===== src/rtl/algo_ref_pkg.sv =====
// Shared helpers for the algorithmic-memory reference models: read-during-write
// mode constants, a constant clog2 and the {bank,row} physical-address packer.
package algo_ref_pkg;

  localparam int RDW_OLD = 0;
  localparam int RDW_NEW = 1;

  function automatic int clog2(input int n);
    int r;
    r = 0;
    while ((1 << r) < n) begin
      r = r + 1;
    end
    return r;
  endfunction

  // Caller truncates to BITPADR; a spare-bank report folds into the bank field.
  function automatic logic [31:0] pack_padr(input int bank, input int row, input int bitvrow);
    return 32'((bank << bitvrow) | row);
  endfunction

endpackage


===== src/rtl/algo_ref_dly.sv =====
// Valid+data shift pipeline with async reset. Stage 0 data holds while idle so
// the output keeps its last value between reads.
module algo_ref_dly #(
  parameter int W     = 1,
  parameter int DELAY = 1
) (
  input  logic         clk,
  input  logic         rst,
  input  logic         vld_i,
  input  logic [W-1:0] data_i,
  output logic         vld_o,
  output logic [W-1:0] data_o
);

  logic [DELAY-1:0] vld_q;
  logic [W-1:0]     data_q [DELAY];

  always_ff @(posedge clk or posedge rst) begin
    if (rst) begin
      vld_q <= '0;
      for (int i = 0; i < DELAY; i++) begin
        data_q[i] <= '0;
      end
    end else begin
      vld_q[0] <= vld_i;
      if (vld_i) begin
        data_q[0] <= data_i;
      end
      for (int i = 1; i < DELAY; i++) begin
        vld_q[i]  <= vld_q[i-1];
        data_q[i] <= data_q[i-1];
      end
    end
  end

  assign vld_o  = vld_q[DELAY-1];
  assign data_o = data_q[DELAY-1];

endmodule


===== src/rtl/np2_addr.sv =====
// Splits a flat address into virtual bank (addr % NUMVBNK) and row (addr / NUMVBNK).
module np2_addr #(
  parameter int BITADDR = 4,
  parameter int NUMVBNK = 4,
  parameter int BITVBNK = 2,
  parameter int BITVROW = 2
) (
  input  logic [BITADDR-1:0] addr_i,
  output logic [BITVBNK-1:0] vbadr_o,
  output logic [BITVROW-1:0] vradr_o
);

  assign vbadr_o = BITVBNK'(32'(addr_i) % NUMVBNK);
  assign vradr_o = BITVROW'(32'(addr_i) / NUMVBNK);

endmodule


===== src/rtl/algo_nr1w_ref.sv =====
// Behavioural N-read/1-write virtual-banked memory reference with per-row error
// flags, error injection, read-during-write selection and saturating error counters.
module algo_nr1w_ref
  import algo_ref_pkg::*;
#(
  parameter int WIDTH     = 4,
  parameter int NUMADDR   = 16,
  parameter int BITADDR   = 4,
  parameter int NUMVBNK   = 4,
  parameter int BITVBNK   = 2,
  parameter int NUMVROW   = 4,
  parameter int BITVROW   = 2,
  parameter int NUMRDPT   = 2,
  parameter int MEM_DELAY = 2,
  parameter int RDW_MODE  = 0,
  parameter int BITCNT    = 8,
  parameter int BITPADR   = BITVBNK + BITVROW
) (
  input  logic                       clk,
  input  logic                       rst,
  input  logic [NUMRDPT-1:0]         read,
  input  logic [NUMRDPT*BITADDR-1:0] rd_adr,
  output logic [NUMRDPT-1:0]         read_vld,
  output logic [NUMRDPT*WIDTH-1:0]   dout,
  output logic [NUMRDPT-1:0]         read_serr,
  output logic [NUMRDPT-1:0]         read_derr,
  output logic [NUMRDPT*BITPADR-1:0] read_padr,
  input  logic                       write,
  input  logic [BITADDR-1:0]         wr_adr,
  input  logic [WIDTH-1:0]           din,
  input  logic                       inj_vld,
  input  logic [BITVBNK:0]           inj_bank,
  input  logic [BITVROW-1:0]         inj_row,
  output logic [BITCNT-1:0]          serr_cnt,
  output logic [BITCNT-1:0]          derr_cnt
);

  localparam int BITFC  = clog2(NUMVBNK + 2);
  localparam int BITSUM = clog2(NUMRDPT + 1);
  localparam int PW     = WIDTH + BITPADR + 2;
  localparam logic [BITCNT-1:0] CNT_MAX = '1;
  localparam logic [BITVBNK:0]  SPARE   = (BITVBNK+1)'(NUMVBNK);

  logic [WIDTH-1:0]                  mem_q [NUMADDR];
  logic [NUMVBNK:0][NUMVROW-1:0]     err_q, err_d;
  logic [BITVBNK-1:0]                wr_bank_s;
  logic [BITVROW-1:0]                wr_row_s;
  logic [NUMRDPT-1:0]                sinc_v_s, dinc_v_s;
  logic [BITSUM-1:0]                 sinc_s, dinc_s;
  logic [BITCNT-1:0]                 serr_cnt_q, serr_cnt_d, derr_cnt_q, derr_cnt_d;

  function automatic logic [BITCNT-1:0] sat_add(input logic [BITCNT-1:0] c,
                                                input logic [BITSUM-1:0] inc);
    logic [BITCNT+BITSUM-1:0] s;
    s = {{BITSUM{1'b0}}, c} + {{BITCNT{1'b0}}, inc};
    return (s > {{BITSUM{1'b0}}, CNT_MAX}) ? CNT_MAX : s[BITCNT-1:0];
  endfunction

  np2_addr #(.BITADDR(BITADDR), .NUMVBNK(NUMVBNK), .BITVBNK(BITVBNK), .BITVROW(BITVROW))
    u_wr_split (.addr_i(wr_adr), .vbadr_o(wr_bank_s), .vradr_o(wr_row_s));

  // Array contents survive reset; only the flags and pipelines are cleared.
  always_ff @(posedge clk) begin
    if (write) begin
      mem_q[wr_adr] <= din;
    end
  end

  // Write clears the data bank and spare flags of its row; injection applied last so it wins.
  always_comb begin
    err_d = err_q;
    if (write) begin
      err_d[{1'b0, wr_bank_s}][wr_row_s] = 1'b0;
      err_d[SPARE][wr_row_s]             = 1'b0;
    end
    if (inj_vld && (inj_bank <= SPARE)) begin
      err_d[inj_bank][inj_row] = 1'b1;
    end
  end

  always_comb begin
    sinc_s = '0;
    dinc_s = '0;
    for (int p = 0; p < NUMRDPT; p++) begin
      sinc_s = sinc_s + BITSUM'(sinc_v_s[p]);
      dinc_s = dinc_s + BITSUM'(dinc_v_s[p]);
    end
    serr_cnt_d = sat_add(serr_cnt_q, sinc_s);
    derr_cnt_d = sat_add(derr_cnt_q, dinc_s);
  end

  always_ff @(posedge clk or posedge rst) begin
    if (rst) begin
      err_q      <= '0;
      serr_cnt_q <= '0;
      derr_cnt_q <= '0;
    end else begin
      err_q      <= err_d;
      serr_cnt_q <= serr_cnt_d;
      derr_cnt_q <= derr_cnt_d;
    end
  end

  assign serr_cnt = serr_cnt_q;
  assign derr_cnt = derr_cnt_q;

  for (genvar p = 0; p < NUMRDPT; p++) begin : g_rd
    logic [BITADDR-1:0] adr_s;
    logic [BITVBNK-1:0] bank_s, low_s;
    logic [BITVROW-1:0] row_s;
    logic [BITFC-1:0]   fcnt_s;
    logic               found_s, serr_s, derr_s, vout_s;
    logic [BITPADR-1:0] padr_s;
    logic [WIDTH-1:0]   data_s;
    logic [PW-1:0]      pin_s, pout_s;

    assign adr_s = rd_adr[p*BITADDR +: BITADDR];

    np2_addr #(.BITADDR(BITADDR), .NUMVBNK(NUMVBNK), .BITVBNK(BITVBNK), .BITVROW(BITVROW))
      u_rd_split (.addr_i(adr_s), .vbadr_o(bank_s), .vradr_o(row_s));

    // Count flagged banks on the row (spare included) and find the lowest one.
    always_comb begin
      fcnt_s  = '0;
      low_s   = '0;
      found_s = 1'b0;
      for (int b = 0; b <= NUMVBNK; b++) begin
        if (err_q[b][row_s]) begin
          fcnt_s = fcnt_s + BITFC'(1);
          if (!found_s) begin
            low_s   = BITVBNK'(b);
            found_s = 1'b1;
          end
        end
      end
    end

    always_comb begin
      if ((RDW_MODE == RDW_NEW) && write && (wr_adr == adr_s)) begin
        data_s = din;
      end else begin
        data_s = mem_q[adr_s];
      end
    end

    assign serr_s = (fcnt_s != '0);
    assign derr_s = (fcnt_s > BITFC'(1));
    assign padr_s = BITPADR'(pack_padr(found_s ? int'(low_s) : int'(bank_s), int'(row_s), BITVROW));
    assign pin_s  = {serr_s, derr_s, padr_s, data_s};

    algo_ref_dly #(.W(PW), .DELAY(MEM_DELAY)) u_dly (
      .clk    (clk),
      .rst    (rst),
      .vld_i  (read[p]),
      .data_i (pin_s),
      .vld_o  (vout_s),
      .data_o (pout_s)
    );

    // Held stage data carries stale flags, so they are qualified by valid.
    assign read_vld[p]                      = vout_s;
    assign read_serr[p]                     = vout_s & pout_s[PW-1];
    assign read_derr[p]                     = vout_s & pout_s[PW-2];
    assign read_padr[p*BITPADR +: BITPADR]  = pout_s[WIDTH +: BITPADR];
    assign dout[p*WIDTH +: WIDTH]           = pout_s[WIDTH-1:0];

    assign sinc_v_s[p] = read[p] & serr_s & ~derr_s;
    assign dinc_v_s[p] = read[p] & derr_s;
  end

endmodule


===== config.mk =====
export PLATFORM = ihp-sg13g2
export DESIGN_NAME = algo_nr1w_ref
export DESIGN_NICKNAME = d
export VERILOG_FILES = /design/src/rtl/algo_ref_pkg.sv /design/src/rtl/algo_ref_dly.sv /design/src/rtl/np2_addr.sv /design/src/rtl/algo_nr1w_ref.sv
export SDC_FILE = /design/constraint.sdc
export NUM_CORES = 1
export LEC_CHECK = 0
export BUFFER_PORTS_ARGS = -buffer_cell sg13g2_buf_2
export CAP_MARGIN = 5
export CELL_PAD_IN_SITES_DETAIL_PLACEMENT = 0
export CELL_PAD_IN_SITES_GLOBAL_PLACEMENT = 1
export CORE_MARGIN = 24
export CORE_UTILIZATION = 30
export CTS_CLUSTER_DIAMETER = 150
export DETAILED_ROUTE_END_ITERATION = 8
export MAX_ROUTING_LAYER = Metal4
export PLACE_DENSITY_LB_ADDON = 0.1
export SKIP_CTS_REPAIR_TIMING = 1
export SLEW_MARGIN = 20
export SYNTH_ARGS = -nofsm -noshare
export SYNTH_HDL_FRONTEND = slang
export SYNTH_SLANG_ARGS = --single-unit
export TNS_END_PERCENT = 50

===== constraint.sdc =====
create_clock -name clk -period 1.6 [get_ports clk]
set_input_delay 0.16 -clock clk [delete_from_list [all_inputs] [get_ports clk]]
set_output_delay 0.16 -clock clk [all_outputs]
set_load 0.005 [all_outputs]

Word-level counts from Yosys, hierarchy flattened:

Memories as Yosys holds them, arrays and structs flattened. A register that Yosys moved wholly into a read port is not among the register bits.
Index checks and enable logic that the tools add are counted.

* bits of input ports: 27
* bits in writable memories: 64
* register bits after elaboration: 80
* memories kept: 1

* $lt $le $gt $ge: 15
* add/sub/neg operators: 12
* reductions and logical operators: 7
* bitwise logic cells: 19
* mux-type cells: 72

Memories
* mem_q: words 16, bits a word 4, rd ports 2, clocked after memory_dff 2, wr ports 1, RTL line algo_nr1w_ref.sv:44 `logic [WIDTH-1:0] mem_q [NUMADDR];`

Operators by type and width (number)
* 2-to-1 mux 20 bit: 2
* 2-to-1 mux 1 bit: 30
* 2-to-1 mux 2 bit: 14
* adder 3 x 1 -> 3 bit, second input constant: 8
* 2-to-1 mux 3 bit: 8
* bitwise AND 20 bit: 1
* binary-select mux 1 bit (select 2 bit): 10
* NOT 16 -> 20 bit: 1
* OR 20 bit: 1
* adder 8 x 2 -> 9 bit: 2
* greater-than comparator 9 x 8 -> 1 bit, second input constant: 2
* 2-to-1 mux 8 bit: 2
* demux 4 bit (select 3 bit): 1
* less-than comparator 2 x 3 -> 1 bit, second input constant: 4
* bitwise AND 1 bit: 10
* demux 4 bit (select 2 bit): 1
* 2-to-1 mux 4 bit: 2
* OR 4 x 2 -> 4 bit: 2
* greater-or-equal comparator 2 x 1 -> 1 bit, second input constant: 3
* greater-than comparator 3 x 1 -> 1 bit, second input constant: 2
* nonzero test 3 bit: 2
* logical AND 1 bit: 5
* adder 1 x 1 -> 2 bit: 2
* bitwise AND 4 bit: 1
* 7 further kinds: 9

Longest topological paths before layout:

Gate-level depths: netlist (run 1).

* depth after elaboration: 18
* depth in mapped cells: 11
* depth with buffers taken out: 7

By module:

Synthesis (run 1) repeated with hierarchy kept, for this count alone.

* cell total of the unflattened synthesis: 572
* area total of the unflattened synthesis: 13301.3 um^2

Modules (own cells, without submodules)
* algo_nr1w_ref: area each 10449.1 um^2, instances 1, cells each 472, seq. area each 4898.9 um^2
* algo_ref_dly: area each 1382.6 um^2, instances 2, cells each 44, seq. area each 1077.8 um^2
* np2_addr: area each 29.0 um^2, instances 3, cells each 4, seq. area each 0.0 um^2

Worst setup path after synthesis (run 1):

OpenSTA, ideal clock, no wires.

* path kind: input-to-reg
* start point: input port rd_adr[2]
* end point: register serr_cnt_q[6] (netlist: serr_cnt[6])
* slack: 0.009 ns
* library setup time: 0.122 ns
* stages on the path: 10
* arrival time: 1.469 ns
* path through: buf_8 buf_8 mux4_1 or3_1 a21o_1 o21ai_1 buf_2 nor2_1 nor4_1 mux2_1

* cells in the longest elaborated chain, start to end: 18
* elaborated cells on any way between the ends: 28

RTL lines
* from (decl): RTL line algo_nr1w_ref.sv:22 `input logic [NUMRDPT*BITADDR-1:0] rd_adr,`
* binary-select mux 1 bit (select 2 bit): RTL line algo_nr1w_ref.sv:128 `if (err_q[b][row_s]) begin`
* 2-to-1 mux 1 bit (not written as such): RTL line algo_nr1w_ref.sv:128
* 2-to-1 mux 1 bit: RTL line algo_nr1w_ref.sv:128
* adder 3 x 1 -> 3 bit: RTL line algo_nr1w_ref.sv:129 `fcnt_s = fcnt_s + BITFC'(1);`
* 2-to-1 mux 3 bit: RTL line algo_nr1w_ref.sv:128
* adder 3 x 1 -> 3 bit: RTL line algo_nr1w_ref.sv:129
* 2-to-1 mux 3 bit: RTL line algo_nr1w_ref.sv:128
* adder 3 x 1 -> 3 bit: RTL line algo_nr1w_ref.sv:129
* (+3 left out)
* greater-than comparator 3 x 1 -> 1 bit / nonzero test 3 bit (equally long branches): RTL line algo_nr1w_ref.sv:147, algo_nr1w_ref.sv:146
* NOT 1 bit / bitwise AND 1 bit (equally long branches): RTL line algo_nr1w_ref.sv:167 `assign sinc_v_s[p] = read[p] & serr_s & ~derr_s;`
* bitwise AND 1 bit *: RTL line algo_nr1w_ref.sv:167
* adder 1 x 1 -> 2 bit *: RTL line algo_nr1w_ref.sv:85 `sinc_s = sinc_s + BITSUM'(sinc_v_s[p]);`
* adder 8 x 2 -> 9 bit *: RTL line algo_nr1w_ref.sv:55 `s = {{BITSUM{1'b0}}, c} + {{BITCNT{1'b0}}, inc};`
* greater-than comparator 9 x 8 -> 1 bit: RTL line algo_nr1w_ref.sv:56 `return (s > {{BITSUM{1'b0}}, CNT_MAX}) ? CNT_MAX : s[BITCNT-1:0];`
* 2-to-1 mux 8 bit *: RTL line algo_nr1w_ref.sv:56
* net serr_cnt_d[6]: RTL line algo_nr1w_ref.sv:50 `logic [BITCNT-1:0] serr_cnt_q, serr_cnt_d, derr_cnt_q, derr_cnt_d;`
* to (signal assigned): RTL line algo_nr1w_ref.sv:99 `serr_cnt_q <= serr_cnt_d;`
* to (decl): RTL line algo_nr1w_ref.sv:50

The timed path passes the listed nets; every way through them passes the cells marked *. The select of a mux whose other input is x is not followed.
A chain may end at the register's enable or synchronous reset.

Worst setup path after layout (run 1):

* start point: register err_q[14] (netlist name)
* end point: register derr_cnt_q[6] (netlist: derr_cnt[6])

* cells in the longest elaborated chain, start to end: 11
* elaborated cells on any way between the ends: 18

RTL lines
* from (decl): RTL line algo_nr1w_ref.sv:45 `logic [NUMVBNK:0][NUMVROW-1:0] err_q, err_d;`
* from (signal assigned): RTL line algo_nr1w_ref.sv:98 `err_q <= err_d;`
* binary-select mux 1 bit (select 2 bit): RTL line algo_nr1w_ref.sv:128
* 2-to-1 mux 1 bit (not written as such): RTL line algo_nr1w_ref.sv:128
* 2-to-1 mux 3 bit: RTL line algo_nr1w_ref.sv:128
* adder 3 x 1 -> 3 bit: RTL line algo_nr1w_ref.sv:129
* 2-to-1 mux 3 bit: RTL line algo_nr1w_ref.sv:128
* greater-than comparator 3 x 1 -> 1 bit: RTL line algo_nr1w_ref.sv:147 `assign derr_s = (fcnt_s > BITFC'(1));`
* bitwise AND 1 bit: RTL line algo_nr1w_ref.sv:168 `assign dinc_v_s[p] = read[p] & derr_s;`
* adder 1 x 1 -> 2 bit *: RTL line algo_nr1w_ref.sv:86 `dinc_s = dinc_s + BITSUM'(dinc_v_s[p]);`
* adder 8 x 2 -> 9 bit *: RTL line algo_nr1w_ref.sv:55
* greater-than comparator 9 x 8 -> 1 bit: RTL line algo_nr1w_ref.sv:56
* 2-to-1 mux 8 bit *: RTL line algo_nr1w_ref.sv:56
* net derr_cnt_d[6]: RTL line algo_nr1w_ref.sv:50
* to (signal assigned): RTL line algo_nr1w_ref.sv:100 `derr_cnt_q <= derr_cnt_d;`
* to (decl): RTL line algo_nr1w_ref.sv:50

Marks and branches as above.

==> qor.yml, run 1 <==
synthesis:
  yosysWarnings: 3
  syn_inst: 567
  synth_largest_area_cell: "dfrbpq_1"
  synth_flop_cell: "dfrbpq_1"
  synthTopCellsByCount: "dfrbpq_1, mux2_1, o21ai_1"
  synthDistinctLibCells: 33
  seq_area_frac_synth_pct: 54.13
  synth_top_area_share_pct: 54.13
  synth_most_common_cell: "dfrbpq_1"
  syn_area_sq_mm: 0.01303
  syn_avg_cell_area_sq_um: 22.99
  synth_top_cells_by_area: "dfrbpq_1, mux4_1, mux2_1"
  synth-seq-cells: 144
worst_setup_path:
  endpoint_kind: "register"
  path_class: "register to register"
  path_max_fanout: 6
  r2r_cells: 9
  start_kind: "register"
  cp.arrival_ns: 1.88
  crit_required_ns: 1.86
outcome:
  status: "finished with violations"
  violations: "max-fanout violations, negative setup slack"
drt:
  viasPerCell: 5.977
  ant_nets: 0
  drt-initial-drc-count: 194
  drc: 0
  wl_per_cell_um: 32.07
  first_pass_iters: 4
  num_vias: 4865
  wl_mm: 26.10
sta:
  fin_worst_skew_ns: 0.01406
  fin_crit_sh_pct: 101.2
  min_period_ns: 1.619
  finalMaxSlewViolations: 0
  rsz0062_at_grt: "yes"
  relSlewSlack_pct: 84.98
  drv_fanout: 1
  holdWs_ns: 0.03912
  tightest_slew_ns: 0.3765
  finalSetupViolCount: 3
  layout_setup_ws_ns: -0.01935
  fmax_ghz: 0.6175
  hold_viol: 0
hold_path:
  hold_class: "input pin to register"
  hold_depth: 2
global_route:
  antenna_found_initial: 0
  overflow: 0
  grt_usage_pct: 7.384
  grt_pass1_wl_mm: 38.82
  grt_pass1_vias: 5262
  grt_max_degree: 17
finish:
  area_growth_pct: 23.10
  antenna_cells: 0
  nets: 827
  final_cell_area_sq_mm: 0.01604
  utilization_pct: 37.73
  drive_gt1_share_pct: 18.06
place:
  placedInstanceArea_sq_mm: 0.01427
  gp_congestion: 0.6429
  place_ws_ns: -0.2194
  io_buffers: 64
  hpwlAfterDp_mm: 20.21
clocking:
  cts_htree_levels: 5
  cts.sinks: 144
  clk_path_buf_depth: 3
  path_clk_slew_ns: 0.03
  clock_latency_ns: 0.38
  cts-buffers-inserted: 49
  root_buffer: "buf_8"
  cts_tree: "done"
power:
  peakVddDrop_v: 0.01373
  total_power_mw: 12.50
  leakagePower_nw: 1759
  powerDensity_mw_per_mm2: 779.3
floorplanning:
  die_w_um: 256.4
  num_rows: 54
  start_util_pct: 30.65
  die_area_sq_mm: 0.06576
  tap_cells: 0
  die_h_um: 256.4
  ioPinCount: 65
  core_area_sq_mm: 0.04252
job:
  drv_cap: 0
power by group:
| group | total, mW | internal (mW) | switching [mW] |
|---|---|---|---|
| clock | 4.30 | 2.99 | 1.31 |
| sequential | 6.40 | 6.00 | 0.398 |
| combinational | 1.80 | 1.03 | 0.770 |
per-stage QoR:
stage | instances | setup TNS [ns]
finish | 814 | -0.03225
CTS | 800 | -0.8111
floorplan | 630 | 0
detailed placement | 735 | -3.056
global route | 814 | -1.141
global placement | 735 | -2.529
kinds of logic after synthesis:
family | share of synthesized area, %
DFF | 54.13
muxes | 25.85
and+or+nand+nor | 7.949
buffers and inverters | 5.680
AOI/OAI and AO/OA | 5.665
xor gates and xnor gates | 0.6683
other | 0.05569
area by class of cell:
cell class	count	area, sq um
Timing Repair Buffer	181	1519
Clock inverter	16	87.09
Inverter	25	137.9
Multi-Input combinational cell	335	5262
Sequential cell	144	7069
Clock buffer	49	1504
Tie cell	64	464.5
Fill cell	2615	26480
routing by layer:
layer	vias up	routed length, um	global-route usage [%]
Metal5	-	0	-
Metal2	2219	12960	12.05
Metal4	0	220	0
Metal3	39	12920	9.524
Metal1	2607	-	-
path summary, 6_finish.rpt:
path / start / endpoint / slack, ns
max in group asynchronous: rst / err_q[14] / 0.72
min in group asynchronous: rst / g_rd[0].u_dly.data_o[6] / 0.42
worst max-delay path: err_q[14] / derr_cnt[6] / -0.02
worst min-delay path: din[1] / mem_q[1][1] / 0.04
worst min register to register: g_rd[1].u_dly.vld_q[0] / g_rd[1].u_dly.vld_q[1] / 0.19
worst max register to register: err_q[14] / derr_cnt[6] / -0.02
critical path: stages (launching register included):
cell	delay, ns
dfrbpq_1	0.20
mux4_1	0.23
a21oi_2	0.08
o21ai_1	0.11
nand4_1	0.23
buf_8	0.14
o21ai_1	0.08
buf_2	0.12
nand4_1	0.15
mux2_1	0.17
registers in the layout (all words and copies together) (netlist names):
register and cells:
serr_cnt 8, g_rd.u_dly.data_o 20, g_rd.u_dly.vld_q 4, mem_q 64
derr_cnt 8, g_rd.u_dly.data_q 20, err_q 20
cell usage in the layout (no fill, tap or decap), types with 4 or more instances in the layout:
master / Yosys / routed
dfrbpq_1: 144 / 136
buf_1: 50 / 96
mux2_1: 87 / 87
buf_2: 4 / 80
tiehi: 1 / 64
o21ai_1: 61 / 61
mux4_1: 47 / 47
inv_1: 25 / 40
buf_8: 3 / 35
nand2_1: 26 / 26
nor2_1: 25 / 23
buf_16: 2 / 16
and2_1: 11 / 11
nand2b_1: 11 / 11
nand3b_1: 8 / 8
nand3_1: 8 / 8
dfrbpq_2: 0 / 8
nor3_1: 8 / 7
a21oi_1: 8 / 7
nand4_1: 7 / 7
a21o_1: 4 / 4
Power figures use the tool's default switching activity.
==> run 2: changes to the inputs <==
--- a/config.mk
+++ b/config.mk
@@ -14,7 +14,7 @@
 export CTS_CLUSTER_DIAMETER = 150
 export DETAILED_ROUTE_END_ITERATION = 8
 export MAX_ROUTING_LAYER = Metal4
-export PLACE_DENSITY_LB_ADDON = 0.1
+export PLACE_DENSITY = 0.62
 export SKIP_CTS_REPAIR_TIMING = 1
 export SLEW_MARGIN = 20
 export SYNTH_ARGS = -nofsm -noshare
==> run 2 against run 1 <==
Compared with the run above: the run ends with max-fanout violations unresolved; routed wire length is 2.8% lower; final area is 0.14% higher; sequential cell count stayed put; largest power group unchanged; die area stayed put; clock skew is 0.0078 ns lower; total power hardly changed; worst hold slack worse by 0.012 ns; critical endpoint is now serr_cnt[2]; critical path type unchanged; highest routed layer unchanged; largest cell class unchanged; via count is 0.53% higher; utilization is 0.051 points higher; clock-buffer cell count stayed put; worst setup slack better by 0.033 ns; register-to-register slack better by 0.03 ns.
==> qor.yml, run 2 (synthesis results as in run 1) <==
sta:
  drv_fanout: 1
  hold_viol: 0
  fin_worst_skew_ns: 0.006269
  holdWs_ns: 0.02666
  tightest_slew_ns: 0.3633
  fmax_ghz: 0.6305
  tns_ns: 0
  fin_crit_sh_pct: 99.12
  finalSetupViolCount: 0
  rsz0062_at_grt: "yes"
  layout_setup_ws_ns: 0.01401
  min_period_ns: 1.586
  relSlewSlack_pct: 85.51
  finalMaxSlewViolations: 0
place:
  placed_cells: 728
  gp_congestion: 0.6409
  place_ws_ns: -0.1970
  placedInstanceArea_sq_mm: 0.01420
  hpwlAfterDp_mm: 19.49
  io_buffers: 64
power:
  power_frac_seq_pct: 51.5
  leakagePower_nw: 1765
  powerDensity_mw_per_mm2: 777.8
  p_sw_share_pct: 19.74
  combPwrFrac_pct: 14.4
  total_power_mw: 12.50
  peakVddDrop_v: 0.007771
  p_int_mw: 10.03
  power_switching_mw: 2.467
  clock_power_share_pct: 34.1
drt:
  first_pass_iters: 4
  viasPerCell: 6.023
  drc: 0
  routed-wl-metal4_um: 376
  ant_nets: 0
  metal2Wirelength_mm: 12.89
  dr_wl_metal3_mm: 12.09
  wl_mm: 25.36
  drt-initial-drc-count: 184
  wl_per_cell_um: 31.23
  num_vias: 4891
global_route:
  grt_max_degree: 17
  grt_pass1_wl_mm: 38.10
  overflow: 0
  grt_util_metal2_pct: 11.97
  use_metal4_pct: 0
  grt.busiest_layer: "Metal2"
  metal3_usage_pct: 8.812
  antenna_found_initial: 0
  grt_pass1_vias: 5221
  grt_usage_pct: 7.085
worst_setup_path:
  crit_top_cell: "buf_2"
  slowest_stage: "mux4_1"
  r2r_cells: 10
  r2r_start: "err_q[6]"
  r2r_slack_ns: 0.01
  path_cells: "mux4_1 > buf_2 > or3_1 > a21o_1 > o21ai_1 > buf_2 > a21oi_2 > buf_2 > or4_1 > o21ai_1"
  path_max_fanout: 6
  start_kind: "register"
  endpoint_kind: "register"
  crit_required_ns: 1.84
  path_class: "register to register"
  rr_endpoint: "serr_cnt[2]"
  cp.arrival_ns: 1.83
  slowest_delay_ns: 0.26
finish:
  antenna_cells: 0
  drive_gt1_share_pct: 19.95
  largest_reg_flops: 64
  final_common_cell: "dfrbpq_1"
  utilization_pct: 37.78
  nets: 825
  regMostFlops: "mem_q"
  final_cell_area_sq_mm: 0.01606
  finalNonFillerCells: 812
  final_cell_mix: "dfrbpq_1, buf_1, mux2_1"
  area_growth_pct: 23.26
hold_path:
  min_from: "din[1]"
  holdPathEnd: "mem_q[0][1]"
  hold_class: "input pin to register"
  hold_depth: 2
clocking:
  root_buffer: "buf_8"
  cts.sinks: 144
  cts_htree_levels: 5
  cts-buffers-inserted: 49
  cts_tree: "done"
  clk_path_buf_depth: 3
  path_clk_slew_ns: 0.03
  clock_latency_ns: 0.37
job:
  drv_cap: 0
floorplanning:
  die_h_um: 256.4
  ioPinCount: 65
  die_w_um: 256.4
  die_area_sq_mm: 0.06576
  core_area_sq_mm: 0.04252
  tap_cells: 0
  start_util_pct: 30.65
  num_rows: 54
outcome:
  status: "finished with violations"
  violations: "max-fanout violations"
run 2: how the worst max path moves through the flow:
| stage | cells after the start | slack (ns) | to | startpoint |
|---|---|---|---|---|
| global placement | 10 | -0.16 | serr_cnt[6] | rd_adr[6] |
| CTS | 9 | -0.03 | derr_cnt[6] | err_q[4] |
| finish | 10 | 0.01 | serr_cnt[2] | err_q[6] |
| detailed placement | 10 | -0.20 | serr_cnt[6] | rd_adr[6] |
| floorplan | 10 | 0.009 | serr_cnt[6] | rd_adr[2] |
| global route | 9 | -0.08 | derr_cnt[6] | err_q[8] |
run 2: routing by layer:
metal | vias up | share of wire [%]
Metal5 | - | 0
Metal4 | 0 | 1.5
Metal2 | 2217 | 51
Metal3 | 68 | 48
Metal1 | 2606 | -
run 2: power groups by stage:
stage / clock, mW / combinational, mW / sequential, mW
6_report: 4.27 / 1.79 / 6.44
3_3_place_gp: 0 / 1.67 / 6.44
2_1_floorplan: 0 / 1.25 / 6.27
5_1_grt: 4.51 / 1.98 / 6.53
4_1_cts: 4.33 / 1.71 / 6.44
3_5_place_dp: 0 / 1.70 / 6.47
run 2: cell type report:
class,instances,area [sq um]
Sequential cell,144,7085
Tie cell,64,464.5
Timing Repair Buffer,179,1493
Multi-Input combinational cell,335,5293
Inverter,25,137.9
Clock buffer,49,1504
Clock inverter,16,87.09
Fill cell,2581,26460
run 2: worst max-delay path, delay by kind of cell (launching register included):
family / cells / cell delay [ns]
and+or+nand+nor: 2 / 0.37
buffers and inverters: 3 / 0.34
AOI/OAI and AO/OA: 4 / 0.31
muxes: 1 / 0.26
DFF: 1 / 0.18
==> run 3: changes to the inputs <==
--- a/config.mk
+++ b/config.mk
@@ -14,7 +14,7 @@
 export CTS_CLUSTER_DIAMETER = 150
 export DETAILED_ROUTE_END_ITERATION = 8
 export MAX_ROUTING_LAYER = Metal4
-export PLACE_DENSITY = 0.62
+export PLACE_DENSITY = 0.6
 export SKIP_CTS_REPAIR_TIMING = 1
 export SLEW_MARGIN = 20
 export SYNTH_ARGS = -nofsm -noshare
==> constraint.sdc (replaced) <==
create_clock -name clk -period 1.95 [get_ports clk]
set_input_delay 0.195 -clock clk [delete_from_list [all_inputs] [get_ports clk]]
set_output_delay 0.195 -clock clk [all_outputs]
set_load 0.005 [all_outputs]
==> run 3 against run 2 <==
Compared with the run above: final area shrank 4.1%; first-iteration DRC count grew 6.0%; non-clock buffer count shrank 68; the flow still finishes with violations (max-fanout violations); combinational power shrank 26%.
==> qor.yml, run 3 (synthesis results as in run 1) <==
place:
  io_buffers: 64
  place_ws_ns: 0.003590
  gp_congestion: 0.6321
  hpwlAfterDp_mm: 19.62
worst_setup_path:
  start_kind: "register"
  r2r_cells: 8
  path_class: "register to register"
  cp.arrival_ns: 2.00
  rr_endpoint: "derr_cnt[6]"
  slowest_stage: "mux4_1"
  path_cells: "mux4_1 > a21oi_1 > o21ai_1 > nand4_1 > o21ai_1 > buf_1 > nand4_1 > mux2_1"
  slowest_delay_ns: 0.28
  endpoint_kind: "register"
  r2r_slack_ns: 0.20
  r2r_start: "err_q[14]"
  path_max_fanout: 7
  crit_required_ns: 2.20
finish:
  antenna_cells: 0
  drive_gt1_share_pct: 15.59
  area_growth_pct: 18.24
  regMostFlops: "mem_q"
  largest_reg_flops: 64
  final_cell_mix: "dfrbpq_1, mux2_1, buf_2"
  fillers: 2636
  nets: 757
  final_common_cell: "dfrbpq_1"
drt:
  drt-initial-drc-count: 195
  wl_per_cell_um: 33.79
  first_pass_iters: 4
  dr_wl_metal3_mm: 11.96
  num_vias: 4637
  routed-wl-metal4_um: 198
  metal2Wirelength_mm: 12.98
  viasPerCell: 6.233
  ant_nets: 0
  drc: 0
  dr.max_layer_used: "Metal4"
  wl_mm: 25.14
job:
  drv_cap: 0
outcome:
  status: "finished with violations"
  violations: "max-fanout violations"
global_route:
  overflow: 0
  grt_usage_pct: 7.130
  grt_pass1_vias: 5114
  antenna_found_initial: 0
  grt_pass1_wl_mm: 38.12
  grt_max_degree: 17
hold_path:
  hold_depth: 2
  hold_class: "input pin to register"
  min_from: "din[1]"
  holdPathEnd: "mem_q[0][1]"
floorplanning:
  core_area_sq_mm: 0.04252
  die_h_um: 256.4
  tap_cells: 0
  ioPinCount: 65
  start_util_pct: 30.65
  die_area_sq_mm: 0.06576
  die_w_um: 256.4
  num_rows: 54
clocking:
  clock_latency_ns: 0.37
  cts_htree_levels: 5
  cts.sinks: 144
  cts_tree: "done"
  path_clk_slew_ns: 0.03
  clk_path_buf_depth: 3
  root_buffer: "buf_8"
  cts-buffers-inserted: 49
power:
  leakagePower_nw: 1798
  peakVddDrop_v: 0.008830
  powerDensity_mw_per_mm2: 655.7
  total_power_mw: 10.10
sta:
  drv_fanout: 1
  relSlewSlack_pct: 82.93
  fin_worst_skew_ns: 0.008817
  tightest_slew_ns: 0.4281
  layout_setup_ws_ns: 0.2007
  fmax_ghz: 0.5717
  finalSetupViolCount: 0
  rsz0062_at_grt: "no"
  hold_viol: 0
  min_period_ns: 1.749
  tns_ns: 0
  finalMaxSlewViolations: 0
  fin_crit_sh_pct: 89.71
[run 3: cell type report]
cell class / instances / area (sq um) / area share, %
inverter: 25 / 136.1 / 0.8831
multi-input combinational: 335 / 5231 / 33.95
clock buffer: 49 / 1504 / 9.761
clock inverter: 16 / 87.09 / 0.5652
tie: 64 / 464.5 / 3.014
timing repair buffer: 111 / 932.6 / 6.052
sequential: 144 / 7054 / 45.78
[run 3: worst max-delay path, delay by kind of cell (launching register included)]
| kind | cells | cell delay, ns |
|---|---|---|
| muxes | 2 | 0.45 |
| and+or+nand+nor | 2 | 0.43 |
| buffers and inverters | 1 | 0.17 |
| AOI/OAI and AO/OA | 3 | 0.36 |
| DFF | 1 | 0.23 |
[run 3: how the worst max path moves through the flow]
stage | slack (ns) | end | depth (start not counted) | from
after floorplan | 0.16 | derr_cnt[0] | 1 | rst
after global placement | 0.05 | g_rd[1].u_dly.data_q[11] | 7 | rd_adr[6]
after detailed placement | 0.004 | g_rd[1].u_dly.data_q[11] | 7 | rd_adr[6]
after CTS | 0.18 | derr_cnt[6] | 8 | err_q[14]
after global routing | 0.02 | derr_cnt[6] | 8 | err_q[7]
final | 0.20 | derr_cnt[6] | 8 | err_q[14]
[run 3: through the flow]
step,cell area [sq um],hold WS [ns],cells,utilization [%]
final,15410,0.04335,744,36.24
after global routing,15410,0.02052,744,36.24
after CTS,15390,-0.05367,743,36.20
after detailed placement,13800,0.1856,678,32.46
after global placement,13800,0.1864,678,32.46
after floorplan,13490,0.1836,630,-
[run 3: power by group]
part           switching (mW)  total (mW)  internal, mW
Sequential              0.356        5.27          4.92
Clock                    1.06        3.52          2.45
Combinational           0.577        1.32         0.739
[run 3: metal layers]
layer | vias to the layer above | global-route usage (%)
Metal1 | 2458 | -
Metal2 | 2138 | 12.36
Metal3 | 41 | 8.624
Metal4 | 0 | 0
Metal5 | - | -
